## src/rtl/alu_share_arb.sv

```systemverilog
// Round-robin sequencer sharing one registered ADD/SUB/SLT/SLTU ALU between NREQ requesters.
// One transaction at a time: accept in IDLE, compute in EXEC, hold the response in RESP until taken.
module alu_share_arb #(
  parameter int NREQ = 4,
  parameter int W    = 32,
  parameter int IDW  = 2
) (
  input  logic                clk,
  input  logic                rst_n,
  input  logic [NREQ-1:0]     req_valid,
  output logic [NREQ-1:0]     req_ready,
  input  logic [2*NREQ-1:0]   req_op,
  input  logic [W*NREQ-1:0]   req_a,
  input  logic [W*NREQ-1:0]   req_b,
  output logic                rsp_valid,
  input  logic                rsp_ready,
  output logic [IDW-1:0]      rsp_id,
  output logic [W-1:0]        rsp_data,
  output logic                rsp_ovf,
  output logic                busy
);

  typedef enum logic [1:0] {
    S_IDLE = 2'd0,
    S_EXEC = 2'd1,
    S_RESP = 2'd2
  } state_t;

  localparam logic [1:0] OP_ADD  = 2'b00;
  localparam logic [1:0] OP_SUB  = 2'b01;
  localparam logic [1:0] OP_SLT  = 2'b10;

  state_t           r_state;
  logic [IDW-1:0]   r_last_grant;
  logic [IDW-1:0]   r_id;
  logic [1:0]       r_op;
  logic [W-1:0]     r_a;
  logic [W-1:0]     r_b;
  logic [W-1:0]     r_rsp_data;
  logic             r_rsp_ovf;
  logic             r_rsp_valid;
  logic             r_busy;

  logic             w_any;
  logic [IDW-1:0]   w_grant;
  logic [IDW-1:0]   w_idx;
  logic [NREQ-1:0]  w_req_ready;
  logic [W-1:0]     w_sum;
  logic [W-1:0]     w_diff;
  logic             w_add_ovf;
  logic             w_sub_ovf;
  logic             w_slt;
  logic             w_sltu;
  logic [W-1:0]     w_alu_data;
  logic             w_alu_ovf;

  // Scan upward from the requester after the last one served, wrapping at NREQ.
  always_comb begin
    w_any   = 1'b0;
    w_grant = '0;
    w_idx   = '0;
    for (int k = 1; k <= NREQ; k++) begin
      w_idx = IDW'((int'(r_last_grant) + k) % NREQ);
      if (!w_any && req_valid[w_idx]) begin
        w_any   = 1'b1;
        w_grant = w_idx;
      end
    end
  end

  // NOTE: req_ready is combinational, so it is masked by rst_n to read 0 while reset is held.
  always_comb begin
    w_req_ready = '0;
    if (rst_n && (r_state == S_IDLE) && w_any) begin
      w_req_ready[w_grant] = 1'b1;
    end
  end

  assign w_sum     = r_a + r_b;
  assign w_diff    = r_a - r_b;
  assign w_add_ovf = (r_a[W-1] == r_b[W-1]) && (w_sum[W-1]  != r_a[W-1]);
  assign w_sub_ovf = (r_a[W-1] != r_b[W-1]) && (w_diff[W-1] != r_a[W-1]);
  // Signed less-than stays correct when the subtraction overflows.
  assign w_slt     = w_diff[W-1] ^ w_sub_ovf;
  assign w_sltu    = (r_a < r_b);

  always_comb begin
    w_alu_data = '0;
    w_alu_ovf  = 1'b0;
    case (r_op)
      OP_ADD: begin
        w_alu_data = w_sum;
        w_alu_ovf  = w_add_ovf;
      end
      OP_SUB: begin
        w_alu_data = w_diff;
        w_alu_ovf  = w_sub_ovf;
      end
      OP_SLT:  w_alu_data = {{(W-1){1'b0}}, w_slt};
      default: w_alu_data = {{(W-1){1'b0}}, w_sltu};
    endcase
  end

  // NOTE: all sequential state uses non-blocking assignments so every flop samples pre-edge values.
  always_ff @(posedge clk or negedge rst_n) begin
    if (!rst_n) begin
      r_state      <= S_IDLE;
      r_last_grant <= IDW'(NREQ - 1);
      r_id         <= '0;
      r_op         <= '0;
      r_a          <= '0;
      r_b          <= '0;
      r_rsp_data   <= '0;
      r_rsp_ovf    <= 1'b0;
      r_rsp_valid  <= 1'b0;
      r_busy       <= 1'b0;
    end else begin
      case (r_state)
        S_IDLE: begin
          if (w_any) begin
            r_id    <= w_grant;
            r_op    <= req_op[2*w_grant +: 2];
            r_a     <= req_a[W*w_grant +: W];
            r_b     <= req_b[W*w_grant +: W];
            r_busy  <= 1'b1;
            r_state <= S_EXEC;
          end
        end
        S_EXEC: begin
          r_rsp_data  <= w_alu_data;
          r_rsp_ovf   <= w_alu_ovf;
          r_rsp_valid <= 1'b1;
          r_state     <= S_RESP;
        end
        S_RESP: begin
          // Fairness pointer advances only once the result has actually been consumed.
          if (rsp_ready) begin
            r_last_grant <= r_id;
            r_rsp_valid  <= 1'b0;
            r_busy       <= 1'b0;
            r_state      <= S_IDLE;
          end
        end
        default: r_state <= S_IDLE;
      endcase
    end
  end

  assign req_ready = w_req_ready;
  assign rsp_valid = r_rsp_valid;
  assign rsp_id    = r_id;
  assign rsp_data  = r_rsp_data;
  assign rsp_ovf   = r_rsp_ovf;
  assign busy      = r_busy;

endmodule

```

## config.mk

```make
export PLATFORM = ihp-sg13g2
export DESIGN_NAME = alu_share_arb
export DESIGN_NICKNAME = d
export VERILOG_FILES = /design/src/rtl/alu_share_arb.sv
export SDC_FILE = /design/constraint.sdc
export NUM_CORES = 1
export LEC_CHECK = 0
export BUFFER_PORTS_ARGS = -buffer_cell sg13g2_buf_1
export CAP_MARGIN = 25
export CELL_PAD_IN_SITES_DETAIL_PLACEMENT = 0
export CELL_PAD_IN_SITES_GLOBAL_PLACEMENT = 1
export CORE_MARGIN = 25
export CORE_UTILIZATION = 45
export CTS_BUF_LIST = sg13g2_buf_8
export CTS_CLUSTER_SIZE = 6
export DETAILED_ROUTE_END_ITERATION = 6
export PLACE_DENSITY = 0.93
export SETUP_SLACK_MARGIN = 0.3
export SYNTH_ARGS = -nofsm -noshare
export SYNTH_HDL_FRONTEND = slang
export SYNTH_SLANG_ARGS = --single-unit
```

## constraint.sdc

```tcl
create_clock -name clk -period 5.11 [get_ports clk]
set_input_delay 1.022 -clock clk [delete_from_list [all_inputs] [get_ports clk]]
set_output_delay 1.022 -clock clk [all_outputs]
set_load 0.05 [all_outputs]
```

==> flow_summary.yaml, run 1 <==
final_layout:
  fillers: 2029
  layout_cell_share_with_drive_strength_beyond_1: 0.0227
  multiInputGateArea_sq_um: 9280
  area_delta_synth_final_pct: 14.2
  layout.cells.most_common: "sg13g2_buf_1"
  number_of_antenna_cells_inserted: 0
  finalNetCount: 1588
  final_area_sq_um: 18100
  layout.cells.most_common_list: "sg13g2_buf_1 (395), sg13g2_nand2_1 (132), sg13g2_o21ai_1 (131)"
  ff_latch_area_sq_um: 5240
worst_setup_path:
  setup.worst_path.class: "in2out"
  timing.critical_path.required_ns: 4.09
  endpoint_kind: "output port"
  timing.critical_path.slowest_cell_delay_ns: 0.59
  critical_path.startpoint: "req_valid[1]"
  worstSetupStartpointType: "input pin"
  worstPathMaxFanout: 8
  timing.rr.end: "rsp_data[0]$_DFFE_PN0P_"
  r2r-start: "r_b[2]$_DFFE_PN0P_"
  timing.reg2reg.setup_slack_ns: 2.34
  path_cells: "buf_1 -> nor2_1 -> nor2_1 -> a221oi_1 -> buf_2 -> and4_1 -> buf_1"
  critPathCapture: "req_ready[3]"
  arrival_ns: 2.55
  worst_path_max_delay_cell: "sg13g2_a221oi_1"
  ff2ff_path_depth: 13
timing:
  skew_ns: 0.00658
  max_slew_margin: 0.710
  period_needed_ns: 3.57
  grt_setup_unrepaired: "false"
  setup-tns-final_ns: 0
  hold_viol: 0
  slew_viol_final: 0
  final_critical_path_share_of_the_clock_period: 0.699
  fanout_violations: 1
  setup-violations-final: 0
  max_freq_ghz: 0.280
  worstMarginPinSlew_ns: 0.727
detailed_routing:
  wl_metal2_um: 20200
  drt.antenna.violating_nets: 0
  remaining_drc_errors: 0
  metal3_length_um: 19500
  via_per_inst: 6.31
  drt_wl_total_um: 40600
  detailedRoute.firstIterationViolations: 416
  detailroute.wirelength.metal4_um: 921
  drt_pass1_iterations: 4
  detailroute.via_count: 8324
  average_wire_per_cell_in_the_routed_design_um: 30.8
synthesis:
  warnings_synthesis: 1
  syn-cell-area_sq_um: 15800
  postSynthCellCount: 999
  synth_flop_cell: "sg13g2_dfrbpq_1"
  synth.net_count: 1270
  synth_seq_area_share: 0.331
  avgSynthCellArea_sq_um: 15.9
  synth.distinct_cells: 38
  ys_seq_elements: 107
min_path:
  hold-path-cell-count: 2
  hold_path.class: "reg2reg"
cts:
  holdBufCountCts: 0
  cts_resized: 0
  clk_latency_ns: 0.24
  cts_h_tree_depth: 4
  tritoncts: "built"
  cts_root_buffer: "sg13g2_buf_8"
  clkSinkCount: 107
  clk_transition_reported_paths_ns: 0.03
  cts_buffer_depth: 2
  post_cts.repair.setup_buffers: 0
  cts_buffers: 17
floorplan:
  fp.coreArea_sq_um: 34700
  floorplan.die.height_um: 238
  std_cell_rows: 49
  num_io_pins: 312
  taps: 0
  start_util: 0.457
  floorplan.die_area_sq_um: 56500
  die-width_um: 238
power:
  worst_ir_drop_vdd_mv: 6.41
  power.density_nw_per_um2: 321
  power.leakage_nw: 1120
global_route:
  global_route.overflow_total: 0
  grt_use_total: 0.0929
  grt_antenna_before_repair: 0
  grt_start_max_net_pins: 17
  grt_pass1_wl_um: 60800
  first_global_vias: 8625
run_status:
  violations: "max-fanout violations"
  status: "finished, violations left"
flow_run:
  max_cap_violation_count: 0
place:
  place_hpwl_um: 34900
  io_buf_count: 311
  gp_congestion: 0.625
  placed_area_sq_um: 17700
routing by layer:
metal | vias to the layer above | GRT usage | part of all wire
Metal1 | 4305 | - | -
Metal2 | 3836 | 0.215 | 0.50
Metal3 | 178 | 0.161 | 0.48
Metal4 | 5 | 0.00113 | 0.023
Metal5 | - | 0 | 0.00066
flip-flops by register name (all words and copies together), names as in the netlist:
signal / cells
rsp_id: 2
r_op: 2
rsp_valid: 1
rsp_ovf: 1
r_a: 32
r_last_grant: 2
r_b: 32
r_state: 2
busy: 1
rsp_data: 32
area by class of cell:
class | instances | share of cell area
multi-input combinational | 745 | 0.513
clock buffer | 17 | 0.0222
inverter | 50 | 0.0150
timing repair buffer | 396 | 0.159
sequential | 107 | 0.290
clock inverter | 5 | 0.00150
worst min-delay path by stage:
stage | startpoint | endpoint | slack, ns
after CTS | rsp_data[19]$_DFFE_PN0P_ | rsp_data[19]$_DFFE_PN0P_ | 0.28
after detailed placement | rsp_data[19]$_DFFE_PN0P_ | rsp_data[19]$_DFFE_PN0P_ | 0.27
final | rsp_data[11]$_DFFE_PN0P_ | rsp_data[11]$_DFFE_PN0P_ | 0.28
after global routing | rsp_data[1]$_DFFE_PN0P_ | rsp_data[1]$_DFFE_PN0P_ | 0.29
after global placement | rsp_data[7]$_DFFE_PN0P_ | rsp_data[7]$_DFFE_PN0P_ | 0.27
after floorplan | r_state[1]$_DFFE_PN0P_ | rsp_valid$_DFFE_PN0P_ | 0.27
synth_stat cells, types with 2 or more instances:
cell | n | area [sq um]
sg13g2_nand2_1 | 132 | 958
sg13g2_o21ai_1 | 131 | 1190
sg13g2_dfrbpq_1 | 107 | 5240
sg13g2_nor2_1 | 82 | 595
sg13g2_mux4_1 | 66 | 2510
sg13g2_buf_1 | 58 | 421
sg13g2_a21oi_1 | 53 | 481
sg13g2_inv_1 | 50 | 272
sg13g2_mux2_1 | 36 | 653
sg13g2_xnor2_1 | 32 | 464
sg13g2_nand2b_1 | 28 | 254
sg13g2_a22oi_1 | 23 | 250
sg13g2_nand3_1 | 22 | 200
sg13g2_xor2_1 | 21 | 305
sg13g2_a21o_1 | 20 | 254
sg13g2_a221oi_1 | 17 | 247
sg13g2_nor2b_1 | 17 | 154
sg13g2_buf_4 | 15 | 218
sg13g2_buf_2 | 12 | 109
sg13g2_nor3_1 | 12 | 109
sg13g2_buf_8 | 11 | 259
sg13g2_or2_1 | 11 | 99.8
sg13g2_and2_1 | 9 | 81.6
sg13g2_and4_1 | 5 | 72.6
sg13g2_or3_1 | 5 | 63.5
sg13g2_nand3b_1 | 4 | 50.8
sg13g2_and3_1 | 3 | 38.1
sg13g2_nor4_2 | 3 | 65.3
sg13g2_mux2_2 | 2 | 39.9
sg13g2_nand2b_2 | 2 | 29.0
sg13g2_nand4_1 | 2 | 21.8
sg13g2_nor4_1 | 2 | 21.8
report_power, final:
part | total, mW | switching, mW | internal [mW]
Clock | 0.459 | 0.212 | 0.246
Sequential | 2.00 | 0.296 | 1.70
Combinational | 3.35 | 1.82 | 1.53
Total | 5.81 | 2.33 | 3.48
logic make-up (layout without fill, tap and decap cells):
family / Yosys count / after routing / share of synthesized area
compound gates: 246 / 246 / 0.155
xor+xnor: 53 / 53 / 0.0486
buf+inv: 147 / 468 / 0.0836
flops: 107 / 107 / 0.331
mux: 104 / 104 / 0.202
simple gates: 342 / 342 / 0.180
through the flow:
step	cells	setup WS [ns]	hold slack, ns	utilization	power, mW
after floorplan	999	2.07	0.269	-	4.81
after global placement	1298	1.60	0.270	0.510	5.28
after detailed placement	1298	1.51	0.274	0.510	5.35
after CTS	1320	1.55	0.283	0.522	5.82
after global routing	1320	1.41	0.294	0.522	6.23
final	1320	1.54	0.280	0.522	5.81
critical path, delay by kind of cell:
kind                   cells  cell delay, ns
buffers and inverters      3            0.61
AO/OA/AOI/OAI              1            0.59
AND/OR/NAND/NOR            3            0.32
No activity file was read; power rests on OpenSTA's default activity.
==> inputs of run 2 (changes only) <==
--- a/config.mk
+++ b/config.mk
@@ -5,16 +5,17 @@
 export SDC_FILE = /design/constraint.sdc
 export NUM_CORES = 1
 export LEC_CHECK = 0
+export ABC_AREA = 1
 export BUFFER_PORTS_ARGS = -buffer_cell sg13g2_buf_1
 export CAP_MARGIN = 25
 export CELL_PAD_IN_SITES_DETAIL_PLACEMENT = 0
 export CELL_PAD_IN_SITES_GLOBAL_PLACEMENT = 1
 export CORE_MARGIN = 25
-export CORE_UTILIZATION = 45
+export CORE_UTILIZATION = 39
 export CTS_BUF_LIST = sg13g2_buf_8
 export CTS_CLUSTER_SIZE = 6
 export DETAILED_ROUTE_END_ITERATION = 6
-export PLACE_DENSITY = 0.93
+export PLACE_DENSITY = 0.87
 export SETUP_SLACK_MARGIN = 0.3
 export SYNTH_ARGS = -nofsm -noshare
 export SYNTH_HDL_FRONTEND = slang
==> constraint.sdc (replaced) <==
create_clock -name clk -period 3.4 [get_ports clk]
set_input_delay 0.68 -clock clk [delete_from_list [all_inputs] [get_ports clk]]
set_output_delay 0.68 -clock clk [all_outputs]
set_load 0.05 [all_outputs]
==> run 2 against run 1 <==
Compared with the run above:
- the run still ends with max-fanout violations unresolved
- worst setup slack got worse by 1.3 ns
- synthesized cell count grew 12%
- final area fell by 1.7%
- cell count increased by 17%
- via count increased by 12%
- critical path depth grew 42
- core utilization decreased by 3.0 points
- first-iteration DRC count is 22% higher
- synthesized area decreased by 8.9%
- sequential cell count stayed put
- wire length rose by 11%
- count of clock-buffer cells in the layout unchanged
==> flow_summary.yaml, run 2 <==
timing:
  final.hold.worst_slack_ns: 0.300
  max_freq_ghz: 0.317
  skew_ns: 0.00505
  setup-tns-final_ns: 0
  max_slew_margin: 0.855
  period_needed_ns: 3.15
  final_critical_path_share_of_the_clock_period: 0.927
  hold_viol: 0
  setup-violations-final: 0
  setup_ws_ns: 0.250
  fanout_violations: 1
  worstMarginPinSlew_ns: 0.364
  grt_setup_unrepaired: "true"
  slew_viol_final: 0
floorplan:
  num_io_pins: 312
  std_cell_rows: 50
  floorplan.die.height_um: 242
  floorplan.die_area_sq_um: 58700
  start_util: 0.399
  die-width_um: 242
  taps: 0
  fp.coreArea_sq_um: 36200
detailed_routing:
  average_wire_per_cell_in_the_routed_design_um: 29.2
  drt_wl_total_um: 45200
  wl_metal2_um: 22300
  detailroute.wirelength.metal4_um: 1640
  drt_pass1_iterations: 5
  detailedRoute.firstIterationViolations: 507
  detailroute.via_count: 9352
  remaining_drc_errors: 0
  via_per_inst: 6.03
  metal3_length_um: 21200
  drt.antenna.violating_nets: 0
synthesis:
  synth_compound_area_frac: 0.269
  synth_comb_area_leader: "compound AO/OA/AOI/OAI gates"
  synth_commonest_cells: "sg13g2_inv_1 (137), sg13g2_nand2_1 (131), sg13g2_a21oi_1 (118)"
  synth.net_count: 1390
  leading_cell_types_by_total_area_after_synthesis: "sg13g2_dfrbpq_1 (36%), sg13g2_a22oi_1 (7.8%), sg13g2_a21oi_1 (7.4%), sg13g2_nand2_1 (6.6%), sg13g2_nand2_2 (5.5%)"
  synthSimpleGateAreaFrac: 0.257
  synth_flop_cell: "sg13g2_dfrbpq_1"
  postSynthCellCount: 1119
  yosysMostFrequentCell: "sg13g2_inv_1"
  ys_seq_elements: 107
  synth.area.mux_share: 0.00629
  warnings_synthesis: 1
  synth_largest_area_cell: "sg13g2_dfrbpq_1"
  yosys.area.top_type_share: 0.363
  syn-cell-area_sq_um: 14400
  avgSynthCellArea_sq_um: 12.9
  synth.distinct_cells: 30
  synthXorXnorAreaFrac: 0.0151
  synth_seq_area_share: 0.363
global_route:
  grt_pass1_wl_um: 64800
  grt_start_max_net_pins: 17
  first_global_vias: 9319
  global_route.overflow_total: 0
  grt_use_total: 0.0982
  grt_antenna_before_repair: 0
worst_setup_path:
  timing.reg2reg.setup_slack_ns: 0.25
  arrival_ns: 3.27
  timing.critical_path.required_ns: 3.52
  r2r-start: "r_b[1]$_DFFE_PN0P_"
  path_common_cell: "sg13g2_nand2_2"
  setup.worst_path.class: "reg2reg"
  endpoint_kind: "flop"
  worstPathMaxFanout: 4
  ff2ff_path_depth: 49
  timing.rr.end: "rsp_data[0]$_DFFE_PN0P_"
  worstSetupStartpointType: "flop"
  timing.critical_path.slowest_cell_delay_ns: 0.20
  worst_path_max_delay_cell: "sg13g2_dfrbpq_2"
cts:
  cts_h_tree_depth: 4
  tritoncts: "built"
  clkSinkCount: 107
  holdBufCountCts: 0
  clk_transition_reported_paths_ns: 0.04
  cts_buffer_depth: 2
  clk_latency_ns: 0.24
  cts_root_buffer: "sg13g2_buf_8"
  cts_buffers: 17
final_layout:
  finalNetCount: 1818
  fillers: 2290
  layout_cell_share_with_drive_strength_beyond_1: 0.0748
  layout.cells.most_common_list: "sg13g2_buf_1 (463), sg13g2_inv_1 (142), sg13g2_nand2_1 (129)"
  number_of_antenna_cells_inserted: 0
  layout.cells.most_common: "sg13g2_buf_1"
  area_delta_synth_final_pct: 23.3
  final_core_utilization: 0.492
min_path:
  hold_path.class: "reg2reg"
  hold_end: "r_last_grant[0]$_DFFE_PN1P_"
  hold-path-cell-count: 1
  hold_path.startpoint: "rsp_id[0]$_DFFE_PN0P_"
place:
  place_hpwl_um: 38400
  preCtsSetupSlack_ns: 0.280
  io_buf_count: 311
  gp_congestion: 0.623
run_status:
  violations: "max-fanout violations"
  status: "finished, violations left"
flow_run:
  max_cap_violation_count: 0
==> run 2: per-layer routing <==
layer | GRT usage | share of wire | vias up
Metal4 | 0.00134 | 0.036 | 8
Metal1 | - | - | 4812
Metal2 | 0.226 | 0.49 | 4276
Metal3 | 0.170 | 0.47 | 256
Metal5 | 0 | 0.0015 | -
==> run 2: area by class of cell <==
cell class | count | area, sq um | area share
multi-input combinational | 812 | 7920 | 0.445
sequential | 107 | 5250 | 0.295
timing repair buffer | 468 | 3430 | 0.192
inverter | 141 | 778 | 0.0437
clock buffer | 17 | 401 | 0.0225
clock inverter | 5 | 27.2 | 0.00153
==> run 2: critical path: cells and delay by family (launching register included) <==
kind                   cells  cell delay (ns)
XOR/XNOR                   1             0.14
AND/OR/NAND/NOR           43             2.29
AO/OA/AOI/OAI              2             0.11
buffers and inverters      3             0.29
flip-flops                 1             0.20
==> run 2: logic make-up after synthesis <==
logic type                after synthesis
muxes                                   5
buffers and inverters                 200
DFF                                   107
xor gates and xnor gates               15
and+or+nand+nor                       428
AOI/OAI and AO/OA                     364
==> run 2: worst max-delay path by stage <==
| stage | from | endpoint | depth (start not counted) |
|---|---|---|---|
| after detailed placement | r_a[1]$_DFFE_PN0P_ | rsp_ovf$_DFFE_PN0P_ | 37 |
| after global routing | r_a[1]$_DFFE_PN0P_ | rsp_ovf$_DFFE_PN0P_ | 50 |
| after global placement | r_a[1]$_DFFE_PN0P_ | rsp_data[30]$_DFFE_PN0P_ | 38 |
| after floorplan | req_valid[3] | req_ready[2] | 12 |
| after CTS | r_a[1]$_DFFE_PN0P_ | rsp_ovf$_DFFE_PN0P_ | 37 |
| final | r_b[1]$_DFFE_PN0P_ | rsp_data[0]$_DFFE_PN0P_ | 49 |
==> run 2: what timing repair did <==
action                                  in CTS  in global routing
hold endpoints to repair                     0                  0
setup buffers                                2                 47
resized for setup                            0                  6
endpoints found under the setup margin       2                  8
pin swaps                                    1                 19
==> run 2: metrics by stage <==
stage               instances  instance area, sq um
floorplan                1119                 14400
global placement         1479                 17000
detailed placement       1479                 17000
CTS                      1503                 17400
global route             1550                 17800
finish                   1550                 17800
Power of run 2 is not shown: default switching activity piles up to over one toggle a cycle in this logic, so the estimate is an artifact.
==> inputs of run 3 (changes only) <==
==> constraint.sdc (replaced) <==
create_clock -name clk -period 3 [get_ports clk]
set_input_delay 0.6 -clock clk [delete_from_list [all_inputs] [get_ports clk]]
set_output_delay 0.6 -clock clk [all_outputs]
set_load 0.05 [all_outputs]
==> run 3 against run 2 <==
Compared with the run above:
- the flow finishes with violations (max-fanout violations, negative setup slack)
- cell count rose by 13%
- sequential share of layout area fell by 2.6 points
- critical path type unchanged
- largest cell class unchanged
- sequential cell count did not move
- highest routed layer unchanged
==> flow_summary.yaml, run 3 (synthesis results as in run 2) <==
worst_setup_path:
  timing.critical_path.slowest_cell_delay_ns: 0.19
  setup.worst_path.class: "reg2reg"
  worstPathMaxFanout: 2
  worstSetupStartpointType: "flop"
  arrival_ns: 3.52
  timing.critical_path.required_ns: 3.11
  path_common_cell: "sg13g2_nand2_2"
  endpoint_kind: "flop"
  cp_num_buf_inv: 28
  worst_path_max_delay_cell: "sg13g2_dfrbpq_2"
  critPathTopFamily: "buffers and inverters"
final_layout:
  layout_cell_share_with_drive_strength_beyond_1: 0.109
  number_of_antenna_cells_inserted: 0
  area_delta_synth_final_pct: 35.4
  final_cell_count_no_fill: 1749
  final_core_utilization: 0.540
  finalNetCount: 2008
  layout.cells.most_common: "sg13g2_buf_1"
  fillers: 2127
  layout.cells.most_common_list: "sg13g2_buf_1 (593), sg13g2_inv_1 (151), sg13g2_nand2_1 (126)"
cts:
  cts_root_buffer: "sg13g2_buf_8"
  clkSinkCount: 107
  clk_latency_ns: 0.24
  clk_transition_reported_paths_ns: 0.04
  cts_buffers: 17
  cts_h_tree_depth: 4
  tritoncts: "built"
  cts_buffer_depth: 2
place:
  io_buf_count: 311
  gp_congestion: 0.615
  place_hpwl_um: 38300
  placedCellCount: 1478
floorplan:
  taps: 0
  start_util: 0.399
  std_cell_rows: 50
  floorplan.die.height_um: 242
  num_io_pins: 312
  die-width_um: 242
  fp.coreArea_sq_um: 36200
  floorplan.die_area_sq_um: 58700
detailed_routing:
  drt_pass1_iterations: 5
  drt.antenna.violating_nets: 0
  average_wire_per_cell_in_the_routed_design_um: 29.4
  remaining_drc_errors: 0
  detailroute.via_count: 10600
  drt_wl_total_um: 51400
  detailedRoute.firstIterationViolations: 785
  via_per_inst: 6.06
timing:
  max_freq_ghz: 0.294
  setup-violations-final: 18
  worstMarginPinSlew_ns: 0.353
  hold_viol: 0
  slew_viol_final: 0
  final.hold.worst_slack_ns: 0.295
  fanout_violations: 1
  period_needed_ns: 3.40
  setup_ws_ns: -0.405
  max_slew_margin: 0.859
  skew_ns: 0.00559
  final_critical_path_share_of_the_clock_period: 1.13
  grt_setup_unrepaired: "true"
global_route:
  grt_start_max_net_pins: 17
  grt_use_total: 0.110
  grt_antenna_before_repair: 0
  first_global_vias: 10300
  global_route.overflow_total: 0
  grt_pass1_wl_um: 73200
min_path:
  hold_path.class: "reg2reg"
run_status:
  status: "finished, violations left"
  violations: "max-fanout violations, negative setup slack"
flow_run:
  max_cap_violation_count: 0
-- run 3: changes by cell type in the layout (fill, tap and decap cells not counted), moves of 9 or more --
cell,change
sg13g2_a21oi_1,-11
sg13g2_a21oi_2,+11
sg13g2_buf_1,+130
sg13g2_buf_2,+50
sg13g2_buf_8,+9
sg13g2_inv_1,+9
-- run 3: per-layer routing --
| metal | global-route usage | routed length, um | vias to the layer above | part of all wire |
|---|---|---|---|---|
| Metal5 | 0 | 108 | - | 0.0021 |
| Metal3 | 0.177 | 22400 | 559 | 0.44 |
| Metal2 | 0.264 | 24600 | 4812 | 0.48 |
| Metal4 | 0.00803 | 4290 | 26 | 0.083 |
| Metal1 | - | - | 5194 | - |
-- run 3: repair_timing --
item | in CTS | in global routing
setup buffers | 211 | 29
pin swaps | 5 | 23
gates resized for setup | 3 | 80
setup endpoints to repair | 8 | 25
hold buffers | 0 | 0
-- run 3: worst paths after layout --
path | startpoint | endpoint | slack [ns] | cells after the start
worst max-delay path | r_a[1]$_DFFE_PN0P_ | rsp_data[9]$_DFFE_PN0P_ | -0.40 | 46
worst min-delay path | rsp_data[17]$_DFFE_PN0P_ | rsp_data[17]$_DFFE_PN0P_ | 0.29 | 2
worst max register to register | r_a[1]$_DFFE_PN0P_ | rsp_data[9]$_DFFE_PN0P_ | -0.40 | 46
worst min register to register | rsp_data[17]$_DFFE_PN0P_ | rsp_data[17]$_DFFE_PN0P_ | 0.29 | 2
max in group asynchronous | rst_n | r_a[5]$_DFFE_PN0P_ | 1.26 | 5
min in group asynchronous | rst_n | r_b[14]$_DFFE_PN0P_ | 0.77 | 1
-- run 3: cell type report --
type,instances,area [sq um],area share
clock inverter,14,76.2,0.00390
sequential,107,5250,0.268
clock buffer,17,401,0.0205
timing repair buffer,658,5050,0.258
inverter,141,778,0.0398
multi-input combinational,812,7990,0.409
-- run 3: stage by stage --
stage               TNS [ns]  cell area, sq um  setup slack (ns)
finish                 -3.41             19500            -0.405
global placement           0             17000            0.0592
floorplan                  0             14400             0.295
CTS                        0             19000            0.0529
global route           -6.83             19500            -0.548
detailed placement   -0.0696             17000           -0.0389
-- run 3: tightest hold or removal path, cell delays in order, from the launching register on --
cell and delay, ns:
sg13g2_dfrbpq_1 0.18, sg13g2_inv_1 0.03, sg13g2_a22oi_1 0.05
Power of run 3 is left out for the same reason.
